**config.mk**
```make
export PLATFORM = asap7
export DESIGN_NAME = stream_merge_2_1
export DESIGN_NICKNAME = d
export VERILOG_FILES = /design/src/rtl/stream_merge_2_1_pkg.sv /design/src/rtl/stream_reg_slice.sv /design/src/rtl/stream_merge_2_1.sv
export SDC_FILE = /design/constraint.sdc
export NUM_CORES = 1
export LEC_CHECK = 0
export BUFFER_PORTS_ARGS = -buffer_cell BUFx2_ASAP7_75t_R
export CORE_ASPECT_RATIO = 1.25
export CORE_UTILIZATION = 57
export CORNER = TC
export DETAILED_ROUTE_END_ITERATION = 7
export HOLD_SLACK_MARGIN = 3.0
export PLACE_DENSITY = 0.89
export SETUP_SLACK_MARGIN = 5.0
export SLEW_MARGIN = 25
export SYNTH_ARGS = -nofsm -noshare
export SYNTH_HDL_FRONTEND = slang
export SYNTH_HIERARCHICAL = 1
export SYNTH_MINIMUM_KEEP_SIZE = 0
export SYNTH_SLANG_ARGS = --single-unit
```
**constraint.sdc**
```tcl
# times in ps, capacitances in fF
create_clock -name clk -period 745 [get_ports clk]
set_input_delay 149 -clock clk [delete_from_list [all_inputs] [get_ports clk]]
set_output_delay 149 -clock clk [all_outputs]
set_load 1 [all_outputs]
```
**src/rtl/stream_merge_2_1_pkg.sv**
```systemverilog
// rtl/stream_merge_2_1_pkg.sv - shared constants for the 2-to-1 stream merger
package stream_merge_2_1_pkg;

  localparam int SEL_WIDTH = 8;

  localparam logic [1:0] ST_IDLE = 2'd0;
  localparam logic [1:0] ST_GNT0 = 2'd1;
  localparam logic [1:0] ST_GNT1 = 2'd2;

  localparam logic [SEL_WIDTH-1:0] SRC_00 = 8'd0;
  localparam logic [SEL_WIDTH-1:0] SRC_01 = 8'd1;

  function automatic logic [1:0] grant_state(input logic src);
    return src ? ST_GNT1 : ST_GNT0;
  endfunction

endpackage

```
**src/rtl/stream_reg_slice.sv**
```systemverilog
// rtl/stream_reg_slice.sv - single-entry valid/ready output register
module stream_reg_slice #(
  parameter int WIDTH = 24
) (
  input  logic             clk,
  input  logic             rst_n,
  input  logic             in_valid,
  output logic             in_ready,
  input  logic [WIDTH-1:0] in_payload,
  output logic             out_valid,
  input  logic             out_ready,
  output logic [WIDTH-1:0] out_payload
);

  // A new beat may replace the held one in the same cycle it is consumed.
  assign in_ready = !out_valid || out_ready;

  always_ff @(posedge clk or negedge rst_n) begin
    if (!rst_n) begin
      out_valid   <= 1'b0;
      out_payload <= '0;
    end else if (in_valid && in_ready) begin
      out_valid   <= 1'b1;
      out_payload <= in_payload;
    end else if (out_ready) begin
      out_valid   <= 1'b0;
    end
  end

endmodule

```
**src/rtl/stream_merge_2_1.sv**
```systemverilog
// rtl/stream_merge_2_1.sv - burst-limited round-robin 2-to-1 stream merger
module stream_merge_2_1
  import stream_merge_2_1_pkg::*;
#(
  parameter int WIDTH     = 16,
  parameter int BURST_LEN = 4
) (
  input  logic                 clk,
  input  logic                 rst_n,
  input  logic [WIDTH-1:0]     in_00_data,
  input  logic                 in_00_valid,
  output logic                 in_00_ready,
  input  logic [WIDTH-1:0]     in_01_data,
  input  logic                 in_01_valid,
  output logic                 in_01_ready,
  output logic [WIDTH-1:0]     out_data,
  output logic [SEL_WIDTH-1:0] out_select,
  output logic                 out_valid,
  input  logic                 out_ready
);

  localparam int CNT_W = (BURST_LEN < 2) ? 1 : $clog2(BURST_LEN + 1);
  localparam logic [CNT_W-1:0] CNT_LAST = CNT_W'(BURST_LEN - 1);

  logic [1:0]           state;
  logic [CNT_W-1:0]     beat_cnt;
  logic                 last_grant;
  logic                 gnt0;
  logic                 gnt1;
  logic                 cur_valid;
  logic                 oth_valid;
  logic                 slice_ready;
  logic                 accept;
  logic                 leave;
  logic [WIDTH-1:0]     cur_data;
  logic [SEL_WIDTH-1:0] cur_sel;

  always_comb begin
    gnt0      = (state == ST_GNT0);
    gnt1      = (state == ST_GNT1);
    cur_valid = (gnt0 && in_00_valid) || (gnt1 && in_01_valid);
    oth_valid = gnt0 ? in_01_valid : in_00_valid;
    cur_data  = gnt1 ? in_01_data : in_00_data;
    cur_sel   = gnt1 ? SRC_01 : SRC_00;
    accept    = cur_valid && slice_ready;
    // Grant ends on the last beat of a burst or as soon as the owner goes idle.
    leave     = (accept && (beat_cnt == CNT_LAST)) || !cur_valid;
  end

  assign in_00_ready = gnt0 && slice_ready;
  assign in_01_ready = gnt1 && slice_ready;

  always_ff @(posedge clk or negedge rst_n) begin
    if (!rst_n) begin
      state      <= ST_IDLE;
      beat_cnt   <= '0;
      last_grant <= 1'b1;
    end else begin
      case (state)
        ST_IDLE: begin
          beat_cnt <= '0;
          if (in_00_valid && in_01_valid) begin
            state <= grant_state(!last_grant);
          end else if (in_00_valid) begin
            state <= ST_GNT0;
          end else if (in_01_valid) begin
            state <= ST_GNT1;
          end
        end
        ST_GNT0, ST_GNT1: begin
          if (leave) begin
            beat_cnt <= '0;
            if (oth_valid) begin
              state      <= grant_state(!gnt1);
              last_grant <= gnt1;
            end else if (!cur_valid) begin
              state      <= ST_IDLE;
              last_grant <= gnt1;
            end
          end else if (accept) begin
            beat_cnt <= beat_cnt + CNT_W'(1);
          end
        end
        default: begin
          state    <= ST_IDLE;
          beat_cnt <= '0;
        end
      endcase
    end
  end

  stream_reg_slice #(
    .WIDTH(WIDTH + SEL_WIDTH)
  ) u_out_slice (
    .clk        (clk),
    .rst_n      (rst_n),
    .in_valid   (cur_valid),
    .in_ready   (slice_ready),
    .in_payload ({cur_sel, cur_data}),
    .out_valid  (out_valid),
    .out_ready  (out_ready),
    .out_payload({out_select, out_data})
  );

endmodule

```
# After elaboration in Yosys (flattened, before gate mapping)
# Cells that the tools add are included.
[word_totals] mem_bits_ro=0 latchBits=0 ram_bits=0 out_inout_bits=27 ff_bits=31 n_memories=0
[op_classes] n_mux=19 n_reduce_logical=17 shift=0 mul=0 n_lt_le_gt_ge=0 addsub=1 n_bitwise=0 div_mod_pow=0 eq_ne=8
[op_table] cell="two-way mux 16 bit" n=1
[op_table] cell="two-way mux 2 bit" n=8
[op_table] cell="two-way mux 3 bit" n=3
[op_table] cell="logical AND 1 bit" n=7
[op_table] cell="two-way mux 1 bit" n=6
[op_table] cell="AND reduction 3 bit" n=2
[op_table] cell="inequality test 4 bit, second input constant" n=1
[op_table] cell="one-hot mux 2 bit (2 select lines)" n=1
[op_table] cell="adder 3 x 1 -> 3 bit, second input constant" n=1
[op_table] cell="equality test 3 x 2 -> 1 bit, second input constant" n=1
[op_table] cell="logical OR 1 bit" n=3
[op_table] cell="inequality test 3 x 2 -> 1 bit, second input constant" n=1
[op_table] cell="inequality test 3 bit, second input constant" n=1
[op_table] cell="equality test 2 x 1 -> 1 bit, second input constant" n=1
[op_table] cell="equality test 2 bit, second input constant" n=1
[op_table] cell="logical NOT 1 bit" n=2
[op_table] cell="logical NOT 2 bit" n=1
[op_table] cell="inequality test 2 x 1 -> 1 bit, second input constant" n=1
[op_table] cell="inequality test 2 bit, second input constant" n=1
[op_table] cell="nonzero test 2 bit" n=1
[op_table] cell="OR reduction 2 bit" n=1

# Depth between registers and ports, before layout
# Gate-level depths: netlist of the first run.
[logic_depth] depth_word=8 mapped_depth=8

# By module
# The synthesis of the first run kept the hierarchy.
[modules_own_cells] module="stream_reg_slice" n_inst=1 area_each_um2=17.277 seq_area_each_um2=9.477 cells_per_inst=113
[modules_own_cells] module="stream_merge_2_1" n_inst=1 area_each_um2=9.010 seq_area_each_um2=2.274 cells_per_inst=81

# Worst setup path after synthesis of the first run
# Ideal clock, no wire load.
[synth_path] path_kind="input port to output port" from="input out_ready" to="output in_00_ready" required_ps=596.0 path_stages=3 arrival_time_ps=218.2 path_slack_ps=377.8 cell_sequence="OR2x2 > BUFx2 > AND3x1"
[synth_between] elab_chain_len=2
[synth_rtl] element="start, declared" line_no="stream_merge_2_1.sv:19" text="input logic out_ready"
[synth_rtl] element="logical OR 1 bit" line_no="stream_reg_slice.sv:16" text="assign in_ready = !out_valid || out_ready;"
[synth_rtl] element="named net slice_ready" line_no="stream_merge_2_1.sv:32" text="logic slice_ready;"
[synth_rtl] element="logical AND 1 bit" line_no="stream_merge_2_1.sv:50" text="assign in_00_ready = gnt0 && slice_ready;"
[synth_rtl] element="end, declared" line_no="stream_merge_2_1.sv:12" text="output logic in_00_ready,"
# The timed path passes the listed nets, and every way through them passes these cells.

# Worst setup path after layout of the first run
[layout_path] from="register state[0]" to="register u_out_slice.out_payload[14]"
[layout_between] elab_chain_len=4
[layout_rtl] element="start, declared" line_no="stream_merge_2_1.sv:25" text="logic [1:0] state;"
[layout_rtl] element="start signal, assigned" line_no="stream_merge_2_1.sv:63" text="state <= grant_state(!last_grant);"
[layout_rtl] element="start signal, assigned" line_no="stream_merge_2_1.sv:74" text="state <= grant_state(!gnt1);"
[layout_rtl] element="equality test 2 bit *" line_no="stream_merge_2_1.sv:40" text="gnt1 = (state == ST_GNT1);"
[layout_rtl] element="named net gnt1" line_no="stream_merge_2_1.sv:29" text="logic gnt1;"
[layout_rtl] element="logical AND 1 bit" line_no="stream_merge_2_1.sv:41" text="cur_valid = (gnt0 && in_00_valid) || (gnt1 && in_01_valid);"
[layout_rtl] element="logical OR 1 bit" line_no="stream_merge_2_1.sv:41"
[layout_rtl] element="logical AND 1 bit" line_no="stream_reg_slice.sv:22" text="end else if (in_valid && in_ready) begin"
[layout_rtl] element="end signal, assigned" line_no="stream_reg_slice.sv:24" text="out_payload <= in_payload;"
[layout_rtl] element="end, declared" line_no="stream_reg_slice.sv:12" text="output logic [WIDTH-1:0] out_payload"
# The timed path passes the listed nets; every way through them passes the cells marked *.
# A chain may end at the register's enable or synchronous reset.

==> metrics, run 1 <==
Adder-Cell Fraction of Synth Area=0%; Clock Tree Buf Depth=2; Critical Path RT=787 ps; GR Util All Layers=8.23%; number of global-route vias before repair=2012; grt total ovfl=0; CP startpoint=state[0]; Initial Util=59.6%; htree depth=2; Clock transition at path regs=26 ps; cells after synthesis=194; Sink Count=31; Seq/Total Area, Yosys=44.7%; TritonCTS Buffers=5; post-synthesis simple-gate area fraction=10.8%; delay-heaviest family, CP=compound AO/OA/AOI/OAI gates; Pwr Density=5170 nW/µm²; max cap viols=0; RR Startpoint=state[0]; Critical Path End Type=register; CP max FO=29; Routed Antenna Nets=0; Ant. Diodes=0; Iter 0 DRT Violations=30; Leak=21.7 nW; Design Area, Final=32.8 µm²; Die X=8.07 µm; Critical Path Sink=u_out_slice/out_payload[14]; DRC errors left=0; Overall Power=0.170 mW; Post-CTS Setup Bufs=0; drt first pass iters=3; maximum clock frequency=2150 MHz; Routed wire per std cell=1.47 µm; max_slew headroom=41.5%; GRT busiest layer=M3; class of the worst hold path=reg2reg; share of the synthesized area in the top cell type=44.7%; core area=44.1 µm²; fin. max-slew vios=0; FF-to-FF End=u_out_slice/out_payload[14]; largest family of logic cells by synthesized area=compound AO/OA/AOI/OAI gates; Vias/cell=6.04; full die area=77.5 µm²; Post-Syn Area=26.3 µm²; Placer Congestion=0.507; largest net degree at the start of global routing=32; global-route M3 utilization=18.3%; ranking of synthesized cells by area=DFFASRHQNx1 45%, OA211x2 11%, AO21x1 8.0%; r2r setup slk=280 ps; Post-synth ARST share=100%; placed cell areas=32.3 µm²; syn_area_per_cell=0.136 µm²; post-DP HPWL=380 µm; Total Nets Final=320; Hold Buf Count CTS=0; Clock Latency Late Sink=49 ps; flops & latches, synth=31; slew at the pin closest to its max-slew limit=187 ps; Port Buf Inserts=63; M4 Use GR=3.12%; Yosys warning count=33; Synth area leader=DFFASRHQNx1; final hold vios=0; filler instances=250; first-pass GRT wire length=796 µm; Synth Flop Type=DFFASRHQNx1; CP Depth=5; XOR/XNOR share of the synthesized area=0.610%; FF-to-FF path depth=5; global-route track usage on M2=14.4%; io pins=64; worst-path cell chain=NAND2x2 > INVx3 > AO21x1 > OAI21x1 > AO21x2; Synth cell types=24; Site Rows=27; layout cell share with drive strength beyond 1=44.3%; slowest stage delay, CP=139 ps; PostCTS Resize Cnt=0; clock root cell=BUFx2; Crit path arrival time=507 ps; RSZ-0062 raised after global routing=false; CP Launch Type=register; slowest library cell on the worst path=DFFASRHQNx1; post-layout min period=465 ps; VDD IR max=1.02 mV; final setup fails=0; floorplan die height=9.59 µm; Clock Skew=4.03 ps; outcome=completed; final worst-path cycle share=62.4%; WP buf/inv=1; synth-to-layout area growth=24.6%; vias=2029; setup TNS=0 ps; post-synthesis compound-gate area fraction=30.9%; Total Wirelength=495 µm; kind of critical path=reg2reg; commonest cells in the netlist=31 x DFFASRHQNx1, 31 x INVx1, 25 x OA211x2, 24 x AO21x1, 22 x AND3x1; CTS tree=done
-- metal layers --
metal,routed length [µm],share of wire [%]
M2,148,30
M3,251,51
M4,51,10
M5,42,8.5
M6,0,0
M7,0,0
-- how the worst min path moves through the flow --
| stage | slack (ps) | from | depth (start not counted) | endpoint |
|---|---|---|---|---|
| 2_1_floorplan | 65 | beat_cnt[2] | 2 | beat_cnt[2] |
| 3_3_place_gp | 67 | beat_cnt[2] | 2 | beat_cnt[2] |
| 3_5_place_dp | 68 | beat_cnt[2] | 2 | beat_cnt[2] |
| 4_1_cts | 69 | beat_cnt[2] | 2 | beat_cnt[2] |
| 5_1_grt | 71 | beat_cnt[2] | 2 | beat_cnt[2] |
| 6_report | 69 | beat_cnt[2] | 2 | beat_cnt[2] |
-- final cells by class --
cell class	count	area [µm²]	area share (%)
Tie cell	38	1.66	5.07
Clock buffer	6	0.437	1.34
Multi-Input combinational cell	109	11.1	34.0
Sequential cell	31	11.8	35.9
Timing Repair Buffer	63	4.59	14.0
Inverter	35	1.62	4.94
Tap cell	54	1.57	4.81
-- state kept, by name (all words and copies together) (netlist names) --
register / flops
last_grant: 1
beat_cnt: 3
u_out_slice/out_valid: 1
state: 2
u_out_slice/out_payload: 24
-- cell families after synthesis --
logic type             count (synthesis)
AO/OA/AOI/OAI                         77
flip-flops                            31
XOR/XNOR                               1
AND/OR/NAND/NOR                       31
other                                  3
buffers and inverters                 51
-- through the flow --
stage / setup WS (ps) / util, % / std cells / hold slack [ps]
after floorplan: 378 / - / 229 / 65.2
after CTS: 286 / 74.3 / 336 / 68.7
final: 280 / 74.3 / 336 / 68.9
after global placement: 297 / 73.3 / 330 / 66.7
after detailed placement: 292 / 73.3 / 330 / 68.3
after global routing: 256 / 74.3 / 336 / 71.5
-- report_power, final --
part	internal, mW	total [mW]	switching (mW)
combinational	0.0404	0.0735	0.0331
sequential	0.0647	0.0736	0.00885
clock	0.00817	0.0225	0.0143
total	0.113	0.170	0.0562
-- worst min-delay path, stage by stage (launching register included) --
cell	delay (ps)
DFFASRHQNx1	59
INVx1	11
AND3x1	17
-- cell usage in the layout, fill, tap and decap left out, types with 4 or more instances in the layout --
master / instances
AO21x2: 20
AND3x1: 22
AO21x1: 24
OAI21x1: 4
INVx1: 31
TIELOx1: 7
DFFASRHQNx1: 31
BUFx2: 69
OA211x2: 25
TIEHIx1: 31
No activity file was read; power rests on OpenSTA's default activity.
==> run 2: changes to the inputs <==
--- a/config.mk
+++ b/config.mk
@@ -7,11 +7,11 @@
 export LEC_CHECK = 0
 export BUFFER_PORTS_ARGS = -buffer_cell BUFx2_ASAP7_75t_R
 export CORE_ASPECT_RATIO = 1.25
-export CORE_UTILIZATION = 57
+export CORE_UTILIZATION = 53
 export CORNER = TC
 export DETAILED_ROUTE_END_ITERATION = 7
 export HOLD_SLACK_MARGIN = 3.0
-export PLACE_DENSITY = 0.89
+export PLACE_DENSITY = 0.83
 export SETUP_SLACK_MARGIN = 5.0
 export SLEW_MARGIN = 25
 export SYNTH_ARGS = -nofsm -noshare
==> constraint.sdc (replaced) <==
# times in ps, capacitances in fF
create_clock -name clk -period 435 [get_ports clk]
set_input_delay 87 -clock clk [delete_from_list [all_inputs] [get_ports clk]]
set_output_delay 87 -clock clk [all_outputs]
set_load 1 [all_outputs]
==> run 2 against run 1 <==
Compared with the run above: register-to-register slack got worse by 220 ps; clock skew grew 0.77 ps; combinational power increased by 82%.
==> metrics, run 2 (synthesis gave the netlist of run 1 again) <==
vias=2075; Iter 0 DRT Violations=64; clock root cell=BUFx2; CP Launch Type=register; FF-to-FF End=u_out_slice/out_payload[7]; floorplan die height=9.87 µm; setup TNS=0 ps; number of flip-flops in the largest register=24; post-DP HPWL=417 µm; r2r setup slk=64 ps; slowest stage delay, CP=85 ps; Crit path arrival time=416 ps; Post-CTS Setup Bufs=0; Vias/cell=6.03; max_slew headroom=49.8%; synth-to-layout area growth=27.6%; Total Wirelength=548 µm; fin. max-slew vios=0; Port Buf Inserts=63; kind of critical path=reg2reg; slew at the pin closest to its max-slew limit=161 ps; FF-to-FF path depth=6; CP max FO=24; class of the worst hold path=in2async; number of global-route vias before repair=2111; Critical Path End Type=register; Die X=8.30 µm; Initial Util=55.5%; htree depth=2; Critical Path RT=481 ps; final hold vios=0; RSZ-0062 raised after global routing=false; io pins=64; grt total ovfl=0; VDD IR max=2.13 mV; first-pass GRT wire length=889 µm; final setup fails=0; Clock Latency Late Sink=51 ps; slowest library cell on the worst path=DFFASRHQNx1; Placer Congestion=0.502; Clock Skew=4.80 ps; Clock transition at path regs=29 ps; Overall Power=0.314 mW; TritonCTS Buffers=5; final worst-path cycle share=85.2%; core area=47.4 µm²; Clock Tree Buf Depth=2; most flop-heavy register=u_out_slice/out_payload; Hold Buf Count CTS=0; max cap viols=0; maximum clock frequency=2700 MHz; RR Startpoint=state[1]; full die area=81.9 µm²; cell mode on critical path=INVx3; drt first pass iters=2; largest net degree at the start of global routing=32; DRC errors left=0; outcome=completed; layout cell share with drive strength beyond 1=45.5%; Leak=22.7 nW; PostCTS Resize Cnt=0; Routed Antenna Nets=0; Routed wire per std cell=1.59 µm; Ant. Diodes=0; CTS tree=done; Site Rows=28; post-layout min period=371 ps; filler instances=290; Total Nets Final=324; Sink Count=31; worst-path cell chain=INVx3 > NAND2x2 > INVx3 > AO21x1 > OAI21x1 > AO21x2; most frequent cells in the layout=68 x BUFx2, 31 x INVx1, 31 x DFFASRHQNx1, 31 x TIEHIx1, 25 x OA211x2; Regs by FF count=u_out_slice/out_payload: 24 flops, beat_cnt: 3 flops, state: 2 flops; Pwr Density=9350 nW/µm²; GR Util All Layers=8.62%; leading cell type in the layout, fill and taps excluded=BUFx2
==> run 2: per-layer routing <==
layer	track usage, %	routed length [µm]	vias to the layer above
M7	0	0	-
M2	16.8	172	1090
M5	4.99	48	0
M3	17.7	285	127
M4	2.81	42	48
M6	0	0	0
M1	-	-	810
==> run 2: layout make-up <==
cell class / count / area, µm² / share of cell area, %
Sequential cell: 31 / 11.8 / 35.0
Inverter: 35 / 1.62 / 4.82
Timing Repair Buffer: 67 / 4.94 / 14.7
Tie cell: 38 / 1.66 / 4.95
Tap cell: 56 / 1.63 / 4.87
Multi-Input combinational cell: 109 / 11.1 / 33.2
Clock inverter: 1 / 0.0729 / 0.217
Clock buffer: 7 / 0.744 / 2.22
==> run 2: per-stage QoR <==
step / std cells / hold WS [ps] / util [%] / cell area [µm²] / setup slack (ps)
global route: 344 / 53.5 / 70.8 / 33.5 / 46.8
detailed placement: 336 / 69.1 / 69.1 / 32.7 / 76.2
floorplan: 229 / 60.3 / - / 27.8 / 173
finish: 344 / 52.3 / 70.8 / 33.5 / 64.5
CTS: 344 / 52.5 / 70.8 / 33.5 / 69.3
global placement: 336 / 68.5 / 69.1 / 32.7 / 86.4
==> run 2: where the power goes <==
group / switching (mW) / total, mW / leakage, nW / internal [mW]
Combinational: 0.0630 / 0.134 / 16.7 / 0.0707
Sequential: 0.0106 / 0.121 / 5.12 / 0.111
Clock: 0.0288 / 0.0587 / 0.964 / 0.0298
==> run 2: worst max path at each step <==
stage | start | end | slack, ps | depth (start not counted)
2_1_floorplan | state[1] | u_out_slice/out_payload[10] | 173 | 8
3_3_place_gp | state[1] | u_out_slice/out_payload[1] | 86 | 6
3_5_place_dp | state[1] | u_out_slice/out_payload[18] | 76 | 6
4_1_cts | state[1] | u_out_slice/out_payload[18] | 69 | 6
5_1_grt | state[1] | u_out_slice/out_payload[9] | 47 | 6
6_report | state[1] | u_out_slice/out_payload[7] | 64 | 6
==> run 2: critical path: cells and delay by family, from the launching register on <==
kind	cells	cell delay (ps)
simple gates	1	38
compound gates	3	173
flops	1	85
buf+inv	2	59
==> run 3: changes to the inputs <==
--- a/config.mk
+++ b/config.mk
@@ -7,7 +7,7 @@
 export LEC_CHECK = 0
 export BUFFER_PORTS_ARGS = -buffer_cell BUFx2_ASAP7_75t_R
 export CORE_ASPECT_RATIO = 1.25
-export CORE_UTILIZATION = 53
+export CORE_UTILIZATION = 51
 export CORNER = TC
 export DETAILED_ROUTE_END_ITERATION = 7
 export HOLD_SLACK_MARGIN = 3.0
@@ -16,6 +16,4 @@
 export SLEW_MARGIN = 25
 export SYNTH_ARGS = -nofsm -noshare
 export SYNTH_HDL_FRONTEND = slang
-export SYNTH_HIERARCHICAL = 1
-export SYNTH_MINIMUM_KEEP_SIZE = 0
 export SYNTH_SLANG_ARGS = --single-unit
==> run 3 against run 2 <==
Compared with the run above: sequential power decreased by 19%; clock power down 42%; worst hold slack got worse by 7.3 ps; maximum frequency is 9.7% higher; sequential share of layout area decreased by 2.8 points; clock skew decreased by 0.61 ps; routed wire length is 14% lower; combinational power shrank 21%; final area down 16%; global-route usage is 0.63 points lower; critical endpoint is now in_01_ready; largest cell class is now multi-input gates.
==> metrics, run 3 <==
floorplan die height=9.42 µm; layout cell share with drive strength beyond 1=38.3%; Iter 0 DRT Violations=98; cells after synthesis=170; Initial Util=52.4%; Routed Antenna Nets=0; most flop-heavy register=u_out_slice.out_payload; clock root cell=BUFx2; GR Util All Layers=7.99%; cell with the most instances after synthesis=DFFASRHQNx1; leading cell type in the layout, fill and taps excluded=BUFx2; M2 WL=137 µm; vias=1803; post-synthesis simple-gate area fraction=15.4%; Post-CTS Setup Bufs=0; number of global-route vias before repair=1786; ranking of synthesized cells by area=DFFASRHQNx1 40%, AO221x1 10%, OA21x2 9.5%; final setup fails=0; Pwr Density=8410 nW/µm²; core area=42.9 µm²; grt total ovfl=0; Clock Skew=4.19 ps; Synth Flop Type=DFFASRHQNx1; Clock transition at path regs=40 ps; max cap viols=0; number of flip-flops in the largest register=17; Leak=18.3 nW; RSZ-0062 raised after global routing=false; largest net degree at the start of global routing=26; fin. max-slew vios=0; outcome=completed; CP Launch Type=register; post-synthesis compound-gate area fraction=30.6%; Regs by FF count=u_out_slice.out_payload: 17 flops, beat_cnt: 3 flops, state: 2 flops; io pins=64; Hold Buf Count CTS=0; Site Rows=27; drt first pass iters=4; DRC errors left=0; Yosys warning count=1; Ant. Diodes=0; Critical Path End Type=primary output; Total Nets Final=278; share of the synthesized area in the top cell type=40.5%; PostCTS Resize Cnt=0; Post-Syn Area=22.5 µm²; htree depth=1; Seq/Total Area, Yosys=40.5%; Clock Latency Late Sink=48 ps; M4 WL=49 µm; Placer Congestion=0.490; XOR/XNOR share of the synthesized area=0.714%; Design Area, Final=28.2 µm²; Sink Count=24; largest family of logic cells by synthesized area=compound AO/OA/AOI/OAI gates; first-pass GRT wire length=744 µm; Critical Path RT=348 ps; synth-to-layout area growth=25.6%; commonest cells in the netlist=24 x DFFASRHQNx1, 21 x INVx1, 21 x OA21x2, 19 x OR3x1, 17 x AO21x1; flops & latches, synth=24; wire length on M3=232 µm; Total Wirelength=470 µm; CTS tree=done; RR Startpoint=state[0]; Synth area leader=DFFASRHQNx1; setup TNS=0 ps; Crit path arrival time=251 ps; final worst-path cycle share=77.7%; most frequent cells in the layout=59 x BUFx2, 24 x DFFASRHQNx1, 24 x TIEHIx1; Routed wire per std cell=1.60 µm; slew at the pin closest to its max-slew limit=118 ps; kind of critical path=reg2out; post-layout min period=338 ps; maximum clock frequency=2960 MHz; Vias/cell=6.13; Port Buf Inserts=56; CP max FO=17; Final Core Density=65.8%; full die area=74.8 µm²; dpl ws=157 ps; syn_area_per_cell=0.132 µm²; Adder-Cell Fraction of Synth Area=0%; VDD IR max=3.97 mV; max_slew headroom=63.2%; final hold vios=0; Die X=7.94 µm; Clock Tree Buf Depth=2; Post-synth ARST share=100%; placed cell areas=27.8 µm²; post-DP HPWL=359 µm; TritonCTS Buffers=3; FF-to-FF End=u_out_slice.out_payload[8]; class of the worst hold path=in2async; r2r setup slk=155 ps; final setup slack of the worst path=97.2 ps; Synth cell types=27; FF-to-FF path depth=4
[run 3: cell types whose count changed after synthesis, sizes merged, moves of 14 or more]
cell / before / now
AO21: 44 / 17
OA211: 25 / 2
AND3: 22 / 8
AO221: 0 / 16
OR3: 2 / 20
OA21: 2 / 21
[run 3: metrics by stage]
stage	power (mW)	std cells	hold WS (ps)
2_1_floorplan	0.176	199	60.3
3_3_place_gp	0.206	290	71.5
3_5_place_dp	0.207	290	72.1
4_1_cts	0.239	294	46.2
5_1_grt	0.247	294	44.2
6_report	0.238	294	45.0
[run 3: how the worst max path moves through the flow]
stage                      startpoint                         end  slack [ps]  cells past startpoint
final                        state[0]                 in_01_ready          97                      3
after global routing         state[0]                 in_01_ready          86                      3
after CTS                    state[0]                 in_01_ready          97                      3
after detailed placement  in_00_valid  u_out_slice.out_payload[7]         157                      5
after global placement    in_00_valid  u_out_slice.out_payload[8]         159                      5
after floorplan              state[1]                 in_00_ready         188                      3
[run 3: kinds of logic after synthesis]
logic type | after synthesis
and+or+nand+nor | 38
xor gates and xnor gates | 1
DFF | 24
buffers and inverters | 44
AOI/OAI and AO/OA | 61
other | 2
[run 3: cell type report]
class / instances / area (µm²)
fillers: 274 / 14.7
repair buffers: 58 / 4.26
tie cells: 31 / 1.36
clock buffers: 4 / 0.394
multi-input cells: 100 / 10.5
flip-flops and latches: 24 / 9.10
inverters: 23 / 1.06
well taps: 54 / 1.57
[run 3: metal layers]
metal  up-vias  track usage, %  part of all wire [%]
M1         704               -                     -
M2         911            15.2                    29
M3         138            16.2                    49
M4          50            2.56                    10
M5           0            5.09                    11
M6           0               0                     0
M7           -               0                     0
[run 3: worst max-delay path, cell delays in order (launching register included)]
cell	delay (ps)
DFFASRHQNx1	102
BUFx3	48
AND3x1	30
BUFx2	19
[run 3: where the power goes]
group | total, mW | internal (mW) | switching [mW] | leakage [nW]
clock network | 0.0340 | 0.0149 | 0.0191 | 0.443
registers | 0.0976 | 0.0892 | 0.00842 | 4.32
logic | 0.106 | 0.0563 | 0.0496 | 13.5
total | 0.238 | 0.160 | 0.0772 | 18.3
